## src/rtl/vga_frame_output_core_pkg.sv

```systemverilog
// Shared types and constants for the VGA frame output core: pixel record,
// FIFO entry, FSM states and default 640x480 timing.
package vga_frame_output_core_pkg;
   localparam int R_SIZE   = 8;
   localparam int G_SIZE   = 8;
   localparam int B_SIZE   = 8;
   localparam int RGB_SIZE = R_SIZE + G_SIZE + B_SIZE;
   localparam int POS_W    = 12;

   localparam int DEF_H_DISPLAY = 640;
   localparam int DEF_H_FP      = 16;
   localparam int DEF_H_SYNC    = 96;
   localparam int DEF_H_BP      = 48;
   localparam int DEF_V_DISPLAY = 480;
   localparam int DEF_V_FP      = 10;
   localparam int DEF_V_SYNC    = 2;
   localparam int DEF_V_BP      = 33;
   localparam int DEF_PIX_DIV   = 2;
   localparam int DEF_FIFO_DEPTH   = 16;
   localparam int DEF_AFULL_MARGIN = 4;

   typedef struct packed {
      logic [POS_W-1:0]  hc;
      logic [POS_W-1:0]  vc;
      logic              start;
      logic [R_SIZE-1:0] r;
      logic [G_SIZE-1:0] g;
      logic [B_SIZE-1:0] b;
   } vga_frame_t;

   typedef struct packed {
      logic              start;
      logic [R_SIZE-1:0] r;
      logic [G_SIZE-1:0] g;
      logic [B_SIZE-1:0] b;
   } fifo_entry_t;

   typedef enum logic [1:0] {SEEK, ARMED, RUN} vga_state_e;

   function automatic logic in_window(input int cnt, input int lo, input int hi);
      return (cnt >= lo) && (cnt < hi);
   endfunction
endpackage

```

## src/rtl/vga_frame_output_core_if.sv

```systemverilog
// Upstream pixel stream: valid + pixel record forward, stall backward.
interface vga_frame_output_core_if;
   import vga_frame_output_core_pkg::*;
   logic       source_vld;
   vga_frame_t source_frame;
   logic       stall;

   modport master (output source_vld, output source_frame, input stall);
   modport slave  (input source_vld, input source_frame, output stall);
endinterface

```

## src/rtl/vga_sync_fifo.sv

```systemverilog
// Single-clock show-ahead FIFO; head is valid whenever empty is low.
module vga_sync_fifo #(
   parameter int DW    = 8,
   parameter int DEPTH = 16
) (
   input  logic                   clk,
   input  logic                   rst_n,
   input  logic                   push,
   input  logic [DW-1:0]          wdata,
   input  logic                   pop,
   output logic [DW-1:0]          head,
   output logic [$clog2(DEPTH):0] count,
   output logic                   empty,
   output logic                   full
);
   localparam int AW = $clog2(DEPTH);

   logic [DW-1:0] mem [DEPTH];
   logic [AW-1:0] wr_ptr, rd_ptr;
   logic          do_push, do_pop;

   assign empty   = (count == '0);
   assign full    = (count == (AW+1)'(DEPTH));
   assign do_push = push & ~full;
   assign do_pop  = pop & ~empty;
   assign head    = mem[rd_ptr];

   always_ff @(posedge clk or negedge rst_n) begin
      if (!rst_n) begin
         wr_ptr <= '0;
         rd_ptr <= '0;
         count  <= '0;
      end else begin
         if (do_push) wr_ptr <= wr_ptr + 1'b1;
         if (do_pop)  rd_ptr <= rd_ptr + 1'b1;
         case ({do_push, do_pop})
            2'b10:   count <= count + 1'b1;
            2'b01:   count <= count - 1'b1;
            default: ;
         endcase
      end
   end

   // Storage needs no reset: empty gates every use of head.
   always_ff @(posedge clk) begin
      if (do_push) mem[wr_ptr] <= wdata;
   end
endmodule

```

## src/rtl/vga_frame_output_core.sv

```systemverilog
// VGA raster timing plus a pixel FIFO that aligns the upstream stream to the
// raster origin via the start flag and drops to black on loss of sync.
module vga_frame_output_core
   import vga_frame_output_core_pkg::*;
#(
   parameter int H_DISPLAY    = DEF_H_DISPLAY,
   parameter int H_FP         = DEF_H_FP,
   parameter int H_SYNC       = DEF_H_SYNC,
   parameter int H_BP         = DEF_H_BP,
   parameter int V_DISPLAY    = DEF_V_DISPLAY,
   parameter int V_FP         = DEF_V_FP,
   parameter int V_SYNC       = DEF_V_SYNC,
   parameter int V_BP         = DEF_V_BP,
   parameter int PIX_DIV      = DEF_PIX_DIV,
   parameter int FIFO_DEPTH   = DEF_FIFO_DEPTH,
   parameter int AFULL_MARGIN = DEF_AFULL_MARGIN
) (
   input  logic                    clk,
   input  logic                    rst_n,
   vga_frame_output_core_if.slave  src,
   output logic                    vga_hsync,
   output logic                    vga_vsync,
   output logic [R_SIZE-1:0]       vga_r,
   output logic [G_SIZE-1:0]       vga_g,
   output logic [B_SIZE-1:0]       vga_b,
   output logic                    underflow
);
   localparam int H_TOTAL = H_DISPLAY + H_FP + H_SYNC + H_BP;
   localparam int V_TOTAL = V_DISPLAY + V_FP + V_SYNC + V_BP;
   localparam int HW      = $clog2(H_TOTAL);
   localparam int VW      = $clog2(V_TOTAL);
   localparam int DIV_W   = (PIX_DIV > 1) ? $clog2(PIX_DIV) : 1;
   localparam int CW      = $clog2(FIFO_DEPTH) + 1;
   localparam logic [CW-1:0] STALL_AT = CW'(FIFO_DEPTH - AFULL_MARGIN);

   logic [DIV_W-1:0] div_cnt;
   logic [HW-1:0]    h_cnt;
   logic [VW-1:0]    v_cnt;
   logic             tick, active, at_origin;

   assign tick      = (div_cnt == '0);
   assign active    = (h_cnt < HW'(H_DISPLAY)) && (v_cnt < VW'(V_DISPLAY));
   assign at_origin = (h_cnt == '0) && (v_cnt == '0);

   always_ff @(posedge clk or negedge rst_n) begin
      if (!rst_n) begin
         div_cnt <= '0;
         h_cnt   <= '0;
         v_cnt   <= '0;
      end else begin
         div_cnt <= (div_cnt == DIV_W'(PIX_DIV - 1)) ? '0 : div_cnt + 1'b1;
         if (tick) begin
            if (h_cnt == HW'(H_TOTAL - 1)) begin
               h_cnt <= '0;
               v_cnt <= (v_cnt == VW'(V_TOTAL - 1)) ? '0 : v_cnt + 1'b1;
            end else begin
               h_cnt <= h_cnt + 1'b1;
            end
         end
      end
   end

   fifo_entry_t   wr_entry, head;
   logic [CW-1:0] fifo_count;
   logic          fifo_empty, fifo_full, push, pop, stall;
   logic          pos_unused;

   // Raster position from upstream is not stored; alignment comes from start.
   assign pos_unused = ^{src.source_frame.hc, src.source_frame.vc};
   assign wr_entry   = '{start: src.source_frame.start, r: src.source_frame.r,
                         g: src.source_frame.g, b: src.source_frame.b};
   assign stall      = rst_n & (fifo_count >= STALL_AT);
   assign src.stall  = stall;
   assign push       = src.source_vld & ~stall & ~fifo_full;

   vga_sync_fifo #(.DW($bits(fifo_entry_t)), .DEPTH(FIFO_DEPTH)) u_fifo (
      .clk   (clk),
      .rst_n (rst_n),
      .push  (push),
      .wdata (wr_entry),
      .pop   (pop),
      .head  (head),
      .count (fifo_count),
      .empty (fifo_empty),
      .full  (fifo_full)
   );

   vga_state_e              state, state_nx;
   logic [RGB_SIZE-1:0]     pix_nx;
   logic                    uf_nx;

   always_ff @(posedge clk or negedge rst_n) begin
      if (!rst_n) state <= SEEK;
      else        state <= state_nx;
   end

   always_comb begin
      state_nx = state;
      pop      = 1'b0;
      pix_nx   = '0;
      uf_nx    = 1'b0;
      unique case (state)
         SEEK: begin
            // Flush stale pixels at full clk rate until a frame start shows up.
            if (!fifo_empty) begin
               if (head.start) state_nx = ARMED;
               else            pop      = 1'b1;
            end
         end
         ARMED: begin
            if (tick && at_origin) begin
               pop      = 1'b1;
               pix_nx   = {head.r, head.g, head.b};
               state_nx = RUN;
            end
         end
         RUN: begin
            if (tick && active) begin
               if (fifo_empty || (head.start && !at_origin)) begin
                  uf_nx    = 1'b1;
                  state_nx = SEEK;
               end else begin
                  pop    = 1'b1;
                  pix_nx = {head.r, head.g, head.b};
               end
            end
         end
         default: state_nx = SEEK;
      endcase
   end

   always_ff @(posedge clk or negedge rst_n) begin
      if (!rst_n) begin
         vga_hsync <= 1'b1;
         vga_vsync <= 1'b1;
         {vga_r, vga_g, vga_b} <= '0;
         underflow <= 1'b0;
      end else begin
         underflow <= uf_nx;
         if (tick) begin
            vga_hsync <= ~in_window(int'(h_cnt), H_DISPLAY + H_FP, H_DISPLAY + H_FP + H_SYNC);
            vga_vsync <= ~in_window(int'(v_cnt), V_DISPLAY + V_FP, V_DISPLAY + V_FP + V_SYNC);
            {vga_r, vga_g, vga_b} <= pix_nx;
         end
      end
   end
endmodule

```

## src/flat_wrapper.sv

```systemverilog
// flat-port wrapper written by rule: the top's interface ports become plain ports
module vga_frame_output_core_flat import vga_frame_output_core_pkg::*;
#(
   parameter int H_DISPLAY    = DEF_H_DISPLAY,
   parameter int H_FP         = DEF_H_FP,
   parameter int H_SYNC       = DEF_H_SYNC,
   parameter int H_BP         = DEF_H_BP,
   parameter int V_DISPLAY    = DEF_V_DISPLAY,
   parameter int V_FP         = DEF_V_FP,
   parameter int V_SYNC       = DEF_V_SYNC,
   parameter int V_BP         = DEF_V_BP,
   parameter int PIX_DIV      = DEF_PIX_DIV,
   parameter int FIFO_DEPTH   = DEF_FIFO_DEPTH,
   parameter int AFULL_MARGIN = DEF_AFULL_MARGIN
)
  (clk, rst_n, vga_hsync, vga_vsync, vga_r, vga_g, vga_b, underflow, src_source_vld, src_source_frame, src_stall);
  vga_frame_output_core_if src_i ();
  input  logic clk;
  input  logic rst_n;
  output logic vga_hsync;
  output logic vga_vsync;
  output logic [R_SIZE-1:0] vga_r;
  output logic [G_SIZE-1:0] vga_g;
  output logic [B_SIZE-1:0] vga_b;
  output logic underflow;
  input wire logic [$bits(src_i.source_vld)-1:0] src_source_vld;
  input wire logic [$bits(src_i.source_frame)-1:0] src_source_frame;
  output wire logic [$bits(src_i.stall)-1:0] src_stall;
  assign src_i.source_vld = src_source_vld;
  assign src_i.source_frame = src_source_frame;
  assign src_stall = src_i.stall;
  vga_frame_output_core #(.H_DISPLAY(H_DISPLAY), .H_FP(H_FP), .H_SYNC(H_SYNC), .H_BP(H_BP), .V_DISPLAY(V_DISPLAY), .V_FP(V_FP), .V_SYNC(V_SYNC), .V_BP(V_BP), .PIX_DIV(PIX_DIV), .FIFO_DEPTH(FIFO_DEPTH), .AFULL_MARGIN(AFULL_MARGIN)) u_core (.clk(clk), .rst_n(rst_n), .src(src_i), .vga_hsync(vga_hsync), .vga_vsync(vga_vsync), .vga_r(vga_r), .vga_g(vga_g), .vga_b(vga_b), .underflow(underflow));
endmodule
```

## config.mk

```make
export PLATFORM = asap7
export DESIGN_NAME = vga_frame_output_core_flat
export DESIGN_NICKNAME = d
export VERILOG_FILES = /design/src/rtl/vga_frame_output_core_pkg.sv /design/src/rtl/vga_frame_output_core_if.sv /design/src/rtl/vga_sync_fifo.sv /design/src/rtl/vga_frame_output_core.sv /design/src/flat_wrapper.sv
export SDC_FILE = /design/constraint.sdc
export NUM_CORES = 1
export LEC_CHECK = 0
export BUFFER_PORTS_ARGS = -buffer_cell BUFx2_ASAP7_75t_R
export CAP_MARGIN = 20
export CORE_ASPECT_RATIO = 0.5
export CORE_MARGIN = 1
export CORE_UTILIZATION = 62
export CORNER = WC
export CTS_CLUSTER_DIAMETER = 30
export CTS_CLUSTER_SIZE = 10
export DETAILED_ROUTE_END_ITERATION = 10
export PLACE_DENSITY = 0.78
export SETUP_SLACK_MARGIN = 30.0
export SYNTH_ARGS = -nofsm -noshare
export SYNTH_HDL_FRONTEND = slang
export SYNTH_HIERARCHICAL = 1
export SYNTH_MINIMUM_KEEP_SIZE = 0
export SYNTH_SLANG_ARGS = --single-unit
```

## constraint.sdc

```tcl
# times in ps, capacitances in fF
create_clock -name clk -period 1350 [get_ports clk]
set_clock_uncertainty 20 [all_clocks]
set_input_delay 270 -clock clk [delete_from_list [all_inputs] [get_ports clk]]
set_output_delay 270 -clock clk [all_outputs]
set_load 0.5 [all_outputs]
```

Yosys cells after proc, flatten, opt, wreduce, memory -nomap -nowiden
Memory sizes are Yosys's and may differ from the RTL's.
Cells that the tools add are included.
{"block": "word_totals", "wordCells": 92, "register_bits": 63, "out_inout_bits": 28, "mem_bits_rw": 400, "inputBits": 52, "mem_count": 1}
{"block": "classes", "n_eq_ne": 12, "add_sub_neg": 7, "bitwise": 11, "magnitude_cmp": 7, "reduce_logical": 16, "mux": 25}
{"memory": "u_core.u_fifo.mem", "depth": 16, "word_bits": 25, "rd": 1, "rd_ports_with_merged_regs": 0, "write_ports": 1, "line_no": "vga_sync_fifo.sv:18", "source": "logic [DW-1:0] mem [DEPTH];"}
{"op": "24-bit 2-to-1 mux", "count": 3}
{"op": "24-bit one-hot mux with 2 select lines", "count": 1}
{"op": "10-bit by 1-bit adder with 10-bit output (second input constant)", "count": 2}
{"op": "10-bit == test (second input constant)", "count": 2}
{"op": "10-bit logical NOT", "count": 2}
{"op": "10-bit less-than comparator (second input constant)", "count": 2}
{"op": "10-bit by 9-bit less-than comparator with 1-bit output (second input constant)", "count": 2}
{"op": "10-bit 2-to-1 mux", "count": 2}
{"op": "1-bit 2-to-1 mux", "count": 11}
{"op": "10-bit greater-or-equal comparator (second input constant)", "count": 1}
{"op": "10-bit by 9-bit greater-or-equal comparator with 1-bit output (second input constant)", "count": 1}
{"op": "2-bit 2-to-1 mux", "count": 5}
{"op": "5-bit one-hot mux with 2 select lines", "count": 1}
{"op": "4-bit by 1-bit adder with 4-bit output (second input constant)", "count": 2}
{"op": "2-bit by 1-bit inequality test with 1-bit output (second input constant)", "count": 4}
{"op": "1-bit logical AND", "count": 7}
{"op": "1-bit NOT", "count": 6}
{"op": "2-bit one-hot mux with 3 select lines", "count": 1}
{"op": "5-bit by 1-bit adder with 5-bit output (second input constant)", "count": 1}
{"op": "1-bit bitwise AND", "count": 5}
{"op": "5-bit == test (second input constant)", "count": 1}
{"op": "5-bit by 4-bit greater-or-equal comparator with 1-bit output (second input constant)", "count": 1}
{"op": "5-bit logical NOT", "count": 1}
{"op": "5-bit AND reduction", "count": 1}
{"op": "11 further kinds", "count": 13}

Logic depth before layout (Yosys ltp)
Gate-level depths: netlist of run 1.
{"block": "depth", "word_depth": 11, "depth_mapped": 22, "ltp_nobuf": 19}

By module
Netlist of run 1, hierarchy kept.
{"mod": "vga_sync_fifo", "seq_area_each_um2": 121.568, "cells_per_inst": 2130, "area_each_um2": 275.649, "n_inst": 1}
{"mod": "vga_frame_output_core", "seq_area_each_um2": 18.954, "cells_per_inst": 229, "area_each_um2": 35.823, "n_inst": 1}

Worst setup path before layout of run 1
No wires, ideal clock.
{"block": "synth_path", "kind": "register to register", "from": "register u_core.u_fifo.rd_ptr[1]", "to": "register u_core.u_fifo.count[3]", "n_path_buf": 3, "t_arrival_ps": 956.3, "path_stages_with_launch": 23, "required_time_ps": 1295.5, "setup_ps": 34.5, "path_slack_ps": 339.2, "synth_period_minus_slack_ps": 1010.8, "path_cell_list": "DFFASRHQNx1 > BUFx2 > BUFx2 > BUFx2 > NAND2x1 > OA211x2 > OA33x2 > AND3x1 > NOR2x1 > AO21x1 > AO21x1 > OR2x2 > INVx1 > AO21x1 > AO21x1 > INVx1 > FAx1 > INVx1 > FAx1 > INVx1 > AND4x1 > OR4x1 > XNOR2x2"}
{"element": "start: declaration", "line_no": "vga_sync_fifo.sv:19", "source": "logic [AW-1:0] wr_ptr, rd_ptr;"}
{"element": "start signal: assignment", "line_no": "vga_sync_fifo.sv:35", "source": "if (do_pop) rd_ptr <= rd_ptr + 1'b1;"}
{"element": "end signal: assignment", "line_no": "vga_sync_fifo.sv:37", "source": "2'b10: count <= count + 1'b1;"}
{"element": "end signal: assignment", "line_no": "vga_sync_fifo.sv:38", "source": "2'b01: count <= count - 1'b1;"}
{"element": "end: declaration", "line_no": "vga_sync_fifo.sv:12", "source": "output logic [$clog2(DEPTH):0] count,"}

==> summary by stage, run 1 <==
GRT
Global routing finished with a remaining overflow of 0. For this run, the total global-route usage over all layers was measured as 12.11%. The first-pass GRT wire length is 9446 um.

The number of global-route vias before repair is 17650. Entering global routing, the biggest net connects 83 pins.

Floorplanning
The die footprint is 601.5 um^2. Measured along the y axis, the die boundary spans 17.85 um. For this design the top-level I/O count stands at 80.

The row count is 58. In this run the horizontal extent of the chip is 33.70 um. The core box area is 495.5 um^2. The effective utilization at floorplan is 62.85%.

Power and ir drop
The static leakage is 3602 nW. The power consumption is 1.443 mW. The highest ir drop seen on vdd is 1.667 mV. The power per cell area is 4402 nW/um^2.

Clocking
Clock-pin slew was measured on the worst setup and hold paths at 18 ps. The cell sitting at the root of the clock tree is a BUFx8_ASAP7_75t_R. The total clock buffers created by CTS is 52. The H-tree was split into 2 levels. The maximum number of buffers from clock root to sink is 3. The count of clock tree sinks is 463. The count of cells resized by post-cts repair is 0.

The later-pin clock latency in the skew report is 146 ps. TritonCTS built the clock tree. The cts-stage hold buffer count is 0. The number of setup buffers added after CTS is 0.

Critical path
Together, buffers and inverters on the worst path number 5. In this run the register-to-register setup slack is 260 ps. The worst setup path is of the reg -> reg kind. The largest individual stage delay along the critical path comes from the cell DFFASRHQNx1_ASAP7_75t_R. The worst setup path is captured at a flop. Traced cell by cell, the critical path runs through BUFx5 > OA211x2 > OA33x2 > AND3x1 > NOR2x1 > AO21x1 > AO21x1 > OR2x2 > INVx1 > AO21x1 > AO21x1 > INVx1 > FAx1 > INVx1 > FAx1 > INVx1 > AND4x1 > OR4x1 > XNOR2x2.

In this design, the stage delay of the slowest critical-path cell is 140 ps. Along the worst path, the maximum fanout reaches 82. The data arrival time of the critical path is 1187 ps.

STA puts the critical path data required time at 1447 ps. The worst setup path is launched from a flop. The largest delay contributor family on the critical path is compound AO/OA/AOI/OAI gates.

Status
The flow ran to the end, and the final reports show no timing, DRC or antenna violations.

Logic synthesis
Yosys printed 34 warnings. Synthesis produced 2359 cells. The count of unique library cells instantiated by Yosys is 41.

The synthesized design contains 463 register bits. The proportion of synthesized chip area in sequential cells is 45.12%. The post-synthesis cell area is 311.5 um^2. The dominant register cell in the synthesized netlist is DFFHQNx1_ASAP7_75t_R.

Of all flip-flops after synthesis, the portion carrying an async set or reset was 13.61%. The mean cell area of the mapped netlist is 0.1320 um^2.

Finish
Once layout is complete, the utilization of the core stands at 66.13%. The area overhead of the layout relative to synthesis is 5.210%. The antenna diode count is 0. The layout cell share with drive strength beyond 1 is 21.69%. The number of nets in the final layout is 2421.

Route
In the routed layout, each cell is associated on average with a via count of 8.004. The number of iterations in the first detailed-routing pass is 6. The final routed wirelength across all metal layers is 6170 um. Once detail routing completed, the nets flagged for antenna violations numbered 0. In the routed design, unresolved DRC markers number 0. The detailed-route wire length per cell is 2.439 um. The violation count after the first detailed-route iteration is 586. The number of vias in the routed layout is 20250.

Timing
The minimum period implied by the final worst setup slack is 1090 ps. The number of slew-limit violations in the final report is 0. Timing would allow up to 917.0 MHz.

The final setup violation count is 0. Setup repair after global routing left no endpoint under its margin. The fraction of the cycle the final worst path needs is 80.78%.

Measured against its own limit, the worst slew margin works out to 8.491%. The total count of hold-check failures in the final report is 0. The slew of the pin with the lowest slew margin is 292.8 ps. Summed over all failing endpoints, the final setup total negative slack is 0 ps.

Placed design
Once detailed placement completed, the half-perimeter wirelength came to 3673 um. Port buffering added 55 buffers. The weighted congestion reported at the end of routability-driven placement is 0.5535.

Hold path
The min-delay analysis places its worst path in the category reg -> reg.

Job
Max-cap violations in this run came to 0.
## metrics by stage
stage                     setup WS (ps)  instances  area (um^2)  hold WS [ps]
after floorplan                   339.2       2420        314.1         55.41
after global placement            268.5       2459        309.6         57.30
after detailed placement          259.9       2459        309.6         58.18
after CTS                         258.0       2530        327.7         58.28
after global routing              219.2       2530        327.7         58.87
final                             259.5       2530        327.7         57.67
## cell usage after synthesis (2+ instances only)
master	instances	area, um^2
NAND2x1_ASAP7_75t_R	436	38.14
DFFHQNx1_ASAP7_75t_R	400	116.6
AO21x1_ASAP7_75t_R	289	25.28
NOR2x1_ASAP7_75t_R	276	24.14
INVx1_ASAP7_75t_R	172	7.523
BUFx2_ASAP7_75t_R	153	11.15
OA21x2_ASAP7_75t_R	132	13.47
OA211x2_ASAP7_75t_R	111	12.95
DFFASRHQNx1_ASAP7_75t_R	63	23.88
AO33x2_ASAP7_75t_R	45	6.561
OR3x1_ASAP7_75t_R	36	3.149
OAI21x1_ASAP7_75t_R	32	3.732
BUFx3_ASAP7_75t_R	26	2.274
AO22x1_ASAP7_75t_R	24	3.149
OR4x1_ASAP7_75t_R	22	2.245
AND3x1_ASAP7_75t_R	20	1.750
BUFx6f_ASAP7_75t_R	16	2.333
AND2x2_ASAP7_75t_R	15	1.312
XNOR2x2_ASAP7_75t_R	14	2.245
AND4x1_ASAP7_75t_R	11	1.123
OA33x2_ASAP7_75t_R	10	1.458
AND5x1_ASAP7_75t_R	8	0.9331
OR2x2_ASAP7_75t_R	7	0.6124
AND4x2_ASAP7_75t_R	6	0.6998
XOR2x2_ASAP7_75t_R	6	0.9623
OR5x1_ASAP7_75t_R	4	0.4666
AOI21x1_ASAP7_75t_R	3	0.3499
OR4x2_ASAP7_75t_R	3	0.3499
AND3x2_ASAP7_75t_R	2	0.2041
AO221x1_ASAP7_75t_R	2	0.2916
FAx1_ASAP7_75t_R	2	0.4082
NOR3x1_ASAP7_75t_R	2	0.3208
OR5x2_ASAP7_75t_R	2	0.2624
TIEHIx1_ASAP7_75t_R	2	0.08748
## sequential cells by signal, indices dropped and copies added (netlist names), 2 cells and up
register / cells
u_core/v_cnt: 10
u_core/u_fifo/mem: 400
u_core/vga_b: 8
u_core/h_cnt: 10
u_core/u_fifo/wr_ptr: 4
u_core/u_fifo/count: 5
u_core/vga_r: 8
u_core/u_fifo/rd_ptr: 4
u_core/vga_g: 8
u_core/state: 2
## path summary, 6_finish.rpt
kind                                                      from                                 end  cells after the start
setup reg to reg           u_core/u_fifo/rd_ptr[0]$_DFFE_PN0P_  u_core/u_fifo/count[3]$_DFFE_PN0P_                     19
setup / recovery           u_core/u_fifo/rd_ptr[0]$_DFFE_PN0P_  u_core/u_fifo/count[3]$_DFFE_PN0P_                     19
min in group asynchronous                                rst_n         u_core/h_cnt[8]$_DFFE_PN0N_                      1
hold reg to reg             u_core/u_fifo/mem[8][23]$_DFFE_PP_  u_core/u_fifo/mem[8][23]$_DFFE_PP_                      1
max in group asynchronous                                rst_n         u_core/vga_r[0]$_DFFE_PN0N_                      2
hold / removal              u_core/u_fifo/mem[8][23]$_DFFE_PP_  u_core/u_fifo/mem[8][23]$_DFFE_PP_                      1
## cell usage in the layout, fill, tap and decap left out, types with 36 or more instances in the layout
cell / synthesis / layout
OA211x2_ASAP7_75t_R: 111 / 111
DFFASRHQNx1_ASAP7_75t_R: 63 / 63
AO33x2_ASAP7_75t_R: 45 / 45
NAND2x1_ASAP7_75t_R: 436 / 436
BUFx2_ASAP7_75t_R: 153 / 83
DFFHQNx1_ASAP7_75t_R: 400 / 400
NOR2x1_ASAP7_75t_R: 276 / 276
TIEHIx1_ASAP7_75t_R: 2 / 63
OA21x2_ASAP7_75t_R: 132 / 132
INVx1_ASAP7_75t_R: 172 / 172
OR3x1_ASAP7_75t_R: 36 / 36
AO21x1_ASAP7_75t_R: 289 / 289
BUFx16f_ASAP7_75t_R: 0 / 47
## layer usage
layer	wire length, um	track usage, %	vias to the layer above
M3	2694	22.29	1312
M2	2545	31.62	11000
M1	-	-	7815
M5	110	1.832	0
M6	0	0	0
M4	819	3.870	124
M7	0	0	-
## power breakdown
part           internal [mW]  total (mW)  switching, mW  leakage [nW]
sequential             0.580       0.700          0.118          1410
clock                  0.209       0.339          0.130           378
combinational          0.247       0.403          0.155          1810
total                   1.04        1.44          0.403          3600
## final cells by class
type | instances | area (um^2)
Fill cell | 2519 | 167.8
Multi-Input combinational cell | 1524 | 147.3
Sequential cell | 463 | 140.5
Clock buffer | 67 | 17.04
Inverter | 173 | 7.640
Timing Repair Buffer | 90 | 7.115
Tap cell | 146 | 4.257
Tie cell | 63 | 2.756
Clock inverter | 4 | 1.079
## cells by family (layout without fill, tap and decap cells)
kind of cell	count (synthesis)	count (layout)	synth area share (%)
buffers and inverters	370	334	7.569
AND/OR/NAND/NOR	851	851	24.40
XOR/XNOR	20	20	1.030
adder cells (fa/ha/maj)	2	2	0.1311
AO/OA/AOI/OAI	651	651	21.72
other	2	63	0.02809
flip-flops	463	463	45.12
(Power assumes the default switching activity.)
==> run 2: changes to the inputs <==
--- a/config.mk
+++ b/config.mk
@@ -9,12 +9,12 @@
 export CAP_MARGIN = 20
 export CORE_ASPECT_RATIO = 0.5
 export CORE_MARGIN = 1
-export CORE_UTILIZATION = 62
+export CORE_UTILIZATION = 56
 export CORNER = WC
 export CTS_CLUSTER_DIAMETER = 30
 export CTS_CLUSTER_SIZE = 10
 export DETAILED_ROUTE_END_ITERATION = 10
-export PLACE_DENSITY = 0.78
+export PLACE_DENSITY = 0.74
 export SETUP_SLACK_MARGIN = 30.0
 export SYNTH_ARGS = -nofsm -noshare
 export SYNTH_HDL_FRONTEND = slang
==> constraint.sdc (replaced) <==
# times in ps, capacitances in fF
create_clock -name clk -period 915 [get_ports clk]
set_clock_uncertainty 20 [all_clocks]
set_input_delay 183 -clock clk [delete_from_list [all_inputs] [get_ports clk]]
set_output_delay 183 -clock clk [all_outputs]
set_load 0.5 [all_outputs]
==> run 2 against run 1 <==
Cell count rose by 1.6%. Non-clock buffer count is 31 higher. Utilization is 5.7 points lower. Largest power group unchanged. Count of clock-buffer cells in the layout up 2. Design area grew 1.2%. Critical path type unchanged.
==> summary by stage, run 2 (same netlist as run 1, synthesis figures left out) <==
GRT
The number of global-route vias before repair is 18170. The largest net degree at the start of global routing is 72. The overall fraction of global-route tracks in use is 11.45%. The remaining global-route overflow is 0. The first-pass GRT wire length is 9744 um.

Critical path
The critical-path cell with the highest stage delay is DFFASRHQNx1_ASAP7_75t_R. The startpoint class of the critical path is a flop. The worst path buffer plus inverter count is 5. The largest fanout of any net on the critical path is 4. STA classifies the critical path endpoint as a flop. At the worst endpoint, the arrival time is 959 ps. The kind of cell with the highest combined delay along the critical path is simple AND/OR/NAND/NOR gates.

The worst register-to-register path begins at u_core/u_fifo/rd_ptr[1]$_DFFE_PN0P_. Traced cell by cell, the critical path runs through BUFx3 > NAND2x1 > OA211x2 > OR4x1 > AND3x4 > NOR2x1 > BUFx2 > AND3x1 > OR2x2 > INVx2 > AO21x1 > AO21x1 > INVx2 > FAx1 > INVx1 > FAx1 > AND4x1 > OR4x1 > XNOR2x2. The type of the setup path with the least slack is reg -> reg. The worst register-to-register path has a setup slack of 44 ps.

The longest individual stage delay on the worst path is 104 ps. The first element of the critical path is u_core/u_fifo/rd_ptr[1]$_DFFE_PN0P_. The endpoint required time on the critical path is 1004 ps.

Route
The final routed wirelength across all metal layers is 6348 um. In the detailed route, the total length drawn on M3 is 2727 um. The count of antenna-violating nets left after detailed routing is 0. The number of vias in the routed layout is 20410. The number of remaining DRC errors is 0. The M2 wire length is 2663 um. The detailed-route wire length per cell is 2.470 um. The first routing iteration left 559 violations. Wire segments on M4 add up to 844 um in the final route.

The ratio of routed vias to standard cells is 7.942. Before antenna repair, the detailed router went through 7 iterations.

Finish
The sequential cell area is 140.5 um^2. The largest registers in the layout are u_core/u_fifo/mem: 400 flops, u_core/h_cnt: 10 flops, u_core/v_cnt: 10 flops. The multi-input combinational cell area is 147.5 um^2. With fillers left out, the area of the finished cells amounts to 331.5 um^2.

The number of flip-flops under the largest register name is 400. The net count of the finished layout is 2452. Of the cells placed in the final design, the portion with a size suffix greater than 1 is 22.96%. Leaving out fill and tap cells, the most frequent cells in the layout are NAND2x1_ASAP7_75t_R, DFFHQNx1_ASAP7_75t_R, AO21x1_ASAP7_75t_R, NOR2x1_ASAP7_75t_R, INVx1_ASAP7_75t_R. Once layout is complete, the cells apart from fillers number 2570.

The register with the most flip-flops in the final layout is u_core/u_fifo/mem. The filler cell count in the final layout is 2806. The antenna diode count is 0.

Leaving out fill and tap cells, the most frequent cell in the layout is NAND2x1_ASAP7_75t_R. Compared with the post-synthesis result, the final layout area differs by 6.436%.

Timing
Counting I/O delays and the setup requirement, the final critical path takes 870.5 ps. The worst pin sits at a relative slew slack of 7.293%. Of the available clock period, the critical path in the final layout requires 95.14%. The final hold slack is 19.82 ps. The final setup slack of the worst path is 44.47 ps. The number of slew-limit violations in the final report came to 0. The final setup violation count is 0. Setup repair after global routing could not meet its margin everywhere. The total count of hold-check failures in the final report is 0. The slew of the pin with the lowest slew margin is 296.7 ps. Timing would allow up to 1149 MHz.

Floorplanning
The die footprint is 660.2 um^2. The row count is 61. The chip height is 18.68 um. The core box area is 548.7 um^2.

The effective utilization at floorplan is 56.76%. The I/O pin count is 80. The die is 35.35 um wide.

Clocking
Clock-pin slew was measured on the worst setup and hold paths at 18 ps. The clock tree from TritonCTS is done. The later-pin clock latency in the skew report is 148 ps.

The cts-stage hold buffer count is 0. CTS built an H-tree with a depth of 2. The maximum number of buffers from clock root to sink is 3. Counting every sink on the clock net gives 463.

Clock tree synthesis inserted a total of 52 buffers. The tree is rooted in a BUFx8_ASAP7_75t_R.

Job
The number of violations of the max-capacitance limit is 0.

Power and ir drop
The worst-case IR drop observed on VDD is 2.889 mV. The static leakage is 3694 nW. Total power for the finished layout comes to 2.137 mW. The power per cell area is 6446 nW/um^2.

Placed design
The HPWL after detailed placement is 3743 um. Once placement finished, the instance area stood at 311.8 um^2. Timing analysis after detailed placement gives a worst setup slack of 10.13 ps. The number of placed instances, taps included is 2485.

At the end of routability-driven placement, the weighted congestion stood at 0.5528. The total of buffers placed on input and output ports is 55.

Status
The run finished with clean final reports.

Hold path
The path class of the tightest hold or removal check is in -> async.
## run 2: changes by cell type in the layout (fill, tap and decap cells not counted), sizes merged
cell / change
BUF: +33
CKINVDC: +1
INV: -1
## run 2: final cells by class
class	instances	share of cell area, %
timing repair buffer	121	3.004
inverter	173	2.313
clock inverter	4	0.4486
clock buffer	69	5.185
tie	63	0.8312
tap	153	1.346
multi-input combinational	1524	44.49
sequential	463	42.39
## run 2: repair_timing
| item | in CTS | in global routing |
|---|---|---|
| gates resized for setup | 1 | 4 |
| setup buffers | 5 | 5 |
| endpoints found under the setup margin | 1 | 2 |
| cloned | 2 | 0 |
| pin swaps | 4 | 6 |
## run 2: metrics by stage
stage / TNS, ps / util [%]
6_report: 0 / 60.41
5_1_grt: 0 / 60.41
4_1_cts: 0 / 60.32
3_5_place_dp: 0 / 56.82
3_3_place_gp: 0 / 56.82
2_1_floorplan: -22.49 / -
## run 2: path summary, 6_finish.rpt
check / end / depth (start not counted)
worst max-delay path: u_core/u_fifo/count[3]$_DFFE_PN0P_ / 19
worst min-delay path: u_core/vga_b[2]$_DFFE_PN0N_ / 1
worst max register to register: u_core/u_fifo/count[3]$_DFFE_PN0P_ / 19
worst min register to register: u_core/u_fifo/mem[8][17]$_DFFE_PP_ / 1
max in group asynchronous: u_core/vga_r[5]$_DFFE_PN0N_ / 3
min in group clk: u_core/u_fifo/mem[8][17]$_DFFE_PP_ / 1
## run 2: routing by layer
metal | up-vias | GRT usage (%) | part of all wire (%)
M7 | - | 0 | 0
M1 | 7879 | - | -
M6 | 0 | 0 | 0
M2 | 11190 | 29.50 | 42
M3 | 1216 | 21.40 | 43
M4 | 129 | 3.802 | 13
M5 | 0 | 1.484 | 1.8
## run 2: where the power goes
part	internal (mW)	switching (mW)
Combinational	0.367	0.229
Clock	0.312	0.194
Sequential	0.856	0.174
==> run 3: changes to the inputs <==
--- a/config.mk
+++ b/config.mk
@@ -14,6 +14,7 @@
 export CTS_CLUSTER_DIAMETER = 30
 export CTS_CLUSTER_SIZE = 10
 export DETAILED_ROUTE_END_ITERATION = 10
+export MAX_ROUTING_LAYER = M5
 export PLACE_DENSITY = 0.74
 export SETUP_SLACK_MARGIN = 30.0
 export SYNTH_ARGS = -nofsm -noshare
==> run 3 against run 2 <==
Clock power decreased by 0.8%. Combinational power barely moved. Flip-flop and latch count unchanged. Die area is the same. Routed wire length is 0.49% lower. Largest cell class unchanged. Cell count about the same. Register-to-register slack better by 6 ps. Non-clock buffer count is the same.
==> summary by stage, run 3 (same netlist as run 1, synthesis figures left out) <==
Timing
The maximum operating frequency is 1156 MHz. The setup TNS is 0 ps. Setup repair after global routing could not meet its margin everywhere. The worst path uses 94.50% of the clock period. The minimum period implied by the final worst setup slack is 864.7 ps.

The final hold slack is 23.87 ps. The headroom to the max-slew limit is 18.35%. The total count of hold-check failures in the final report is 0. Across all setup checks in the final design, the least slack found is 50.31 ps. For the pin with the worst max-slew slack, the measured transition is 261.3 ps. Setup violations remaining at the end of the flow were counted as 0. The number of slew-limit violations in the final report is 0.

Finish
The sequential cells in the finished layout cover a total of 140.5 um^2. The largest registers in the layout are u_core/u_fifo/mem: 400 flops, u_core/h_cnt: 10 flops, u_core/v_cnt: 10 flops. The area overhead of the layout relative to synthesis is 6.296%. More flip-flops sit in one register than any other, and that register is u_core/u_fifo/mem. After the flow finishes, the layout carries non-filler instances totaling 2571.

The antenna diode count is 0. In the final layout, the multi-input gates occupy 147.4 um^2. In the layout the commonest cells are NAND2x1_ASAP7_75t_R, DFFHQNx1_ASAP7_75t_R, AO21x1_ASAP7_75t_R, NOR2x1_ASAP7_75t_R, INVx1_ASAP7_75t_R. The net count of the finished layout is 2452. The layout cell share with drive strength beyond 1 is 22.99%. The filler cell count in the final layout is 2769. The number of flip-flops under the largest register name is 400. Leaving out fill and tap cells, the most frequent cell in the layout is NAND2x1_ASAP7_75t_R.

Critical path
The signal on the critical path passes through BUFx6f > NAND2x1 > OA211x2 > OA33x2 > AND3x2 > NOR2x1 > AO21x1 > AO21x2 > OR2x2 > INVx2 > AO21x1 > AO21x1 > INVx2 > FAx1 > INVx1 > FAx1 > OR4x1 > INVx1 > OR4x1 > XNOR2x2. The endpoint kind of the worst setup timing path is a flop. The critical path runs through a total of 20 cells. The setup path with the least slack is of type reg -> reg. The longest individual stage delay on the worst path is 104 ps. Along the worst path, the maximum fanout reaches 8. The slowest stage of the critical path is the DFFASRHQNx1_ASAP7_75t_R cell. STA classifies the critical path startpoint as a flop.

Data on the critical path is required at its endpoint by 1005 ps. The data arrival time of the critical path is 955 ps. By instance count, the cell type seen most on the critical path is AO21x1_ASAP7_75t_R. The number of cells on the worst reg-to-reg path is 20. The number of buffers and inverters on the critical path is 5.

In this design, the largest share of critical-path delay is due to simple AND/OR/NAND/NOR gates.

Route
Across all layers, the routed design uses 20480 vias. The ratio of routed vias to standard cells is 7.967. The number of remaining DRC errors is 0. In this run the remaining antenna-violating nets after routing total 0. The detailed-route wire length per cell is 2.457 um.

The violation count after the first detailed-route iteration is 606. The final routed wirelength across all metal layers is 6317 um. The number of iterations in the first detailed-routing pass is 4.

Floorplanning
In this run the standard cell core region covers 548.7 um^2. The effective utilization at floorplan is 56.76%. 80 I/O pins were placed. The row count is 61.

The die is 18.68 um tall. The horizontal die dimension is 35.35 um. The die covers 660.2 um^2.

Clocking
The clock tree from TritonCTS is done. Counting the buffers created by CTS gives 52. The clock root buffer is BUFx8_ASAP7_75t_R. The count of clock tree sinks is 463. After clock tree synthesis, the clock-pin slew on the worst setup and hold paths is 18 ps. The later-pin clock latency in the skew report is 146 ps. The H-tree was split into 2 levels.

No sink is reached through more buffers than the 3 on the longest clock path.

Placed design
The detailed-placement wirelength estimate is 3736 um. The weighted congestion reported at the end of routability-driven placement is 0.6006. The total of buffers placed on input and output ports is 55.

The worst slack after detailed placement is 12.68 ps. Once placement completed, the tool counted placed cells totaling 2486.

Power and ir drop
Power spread over the standard cell area amounts to 6443 nW/um^2. In this run the static leakage power is 3691 nW. The highest ir drop seen on vdd is 2.761 mV.

Hold path
The tightest min-delay check is of the in -> async type.

Job
The number of violations of the max-capacitance limit is 0.

GRT
The first-pass GRT wire length is 9717 um. The overall fraction of global-route tracks in use is 14.88%. The number of global-route vias before repair was 18060. After global routing the overflow that remains totals 0. The largest net degree at the start of global routing is 72.

Status
The run finished with clean final reports.
[run 3: per-stage QoR]
stage / total power [mW] / utilization, % / cell area (um^2)
CTS: 2.132 / 60.27 / 330.7
detailed placement: 1.631 / 56.84 / 311.9
finish: 2.133 / 60.33 / 331.1
global placement: 1.623 / 56.84 / 311.9
global route: 2.200 / 60.33 / 331.1
floorplan: 1.578 / - / 314.7
[run 3: routing by layer]
layer,part of all wire [%],up-vias,routed length [um],GRT usage [%]
M1,-,7880,-,-
M2,43,11290,2732,30.09
M3,43,1184,2685,20.79
M4,12,125,786,3.468
M5,1.8,0,112,1.633
M6,0,0,0,-
M7,0,-,0,-
[run 3: repair_timing]
| action | CTS | global route |
|---|---|---|
| pin swaps | 4 | 4 |
| gates cloned | 1 | 0 |
| setup buffers | 5 | 5 |
| resized for setup | 1 | 1 |
| setup endpoints to repair | 1 | 2 |
| hold buffers | 0 | 0 |
[run 3: final timing paths]
path	start	end	slack, ps
setup / recovery	u_core/u_fifo/rd_ptr[1]$_DFFE_PN0P_	u_core/u_fifo/count[3]$_DFFE_PN0P_	50
hold / removal	rst_n	u_core/vga_b[2]$_DFFE_PN0N_	24
setup reg to reg	u_core/u_fifo/rd_ptr[1]$_DFFE_PN0P_	u_core/u_fifo/count[3]$_DFFE_PN0P_	50
hold reg to reg	u_core/u_fifo/mem[8][1]$_DFFE_PP_	u_core/u_fifo/mem[8][1]$_DFFE_PP_	58
max in group asynchronous	rst_n	u_core/v_cnt[3]$_DFFE_PN0P_	609
min in group clk	u_core/u_fifo/mem[8][1]$_DFFE_PP_	u_core/u_fifo/mem[8][1]$_DFFE_PP_	58
[run 3: area by class of cell]
class / count / area share (%)
multi-input combinational: 1524 / 44.51
sequential: 463 / 42.44
clock buffer: 70 / 5.214
timing repair buffer: 121 / 3.008
inverter: 173 / 2.316
tap: 153 / 1.348
tie: 63 / 0.8323
clock inverter: 4 / 0.3259
[run 3: where the power goes]
part           switching [mW]  internal (mW)  total (mW)  leakage (nW)
clock                   0.192          0.311       0.503           380
combinational           0.230          0.366       0.598          1900
sequential              0.174          0.856        1.03          1410
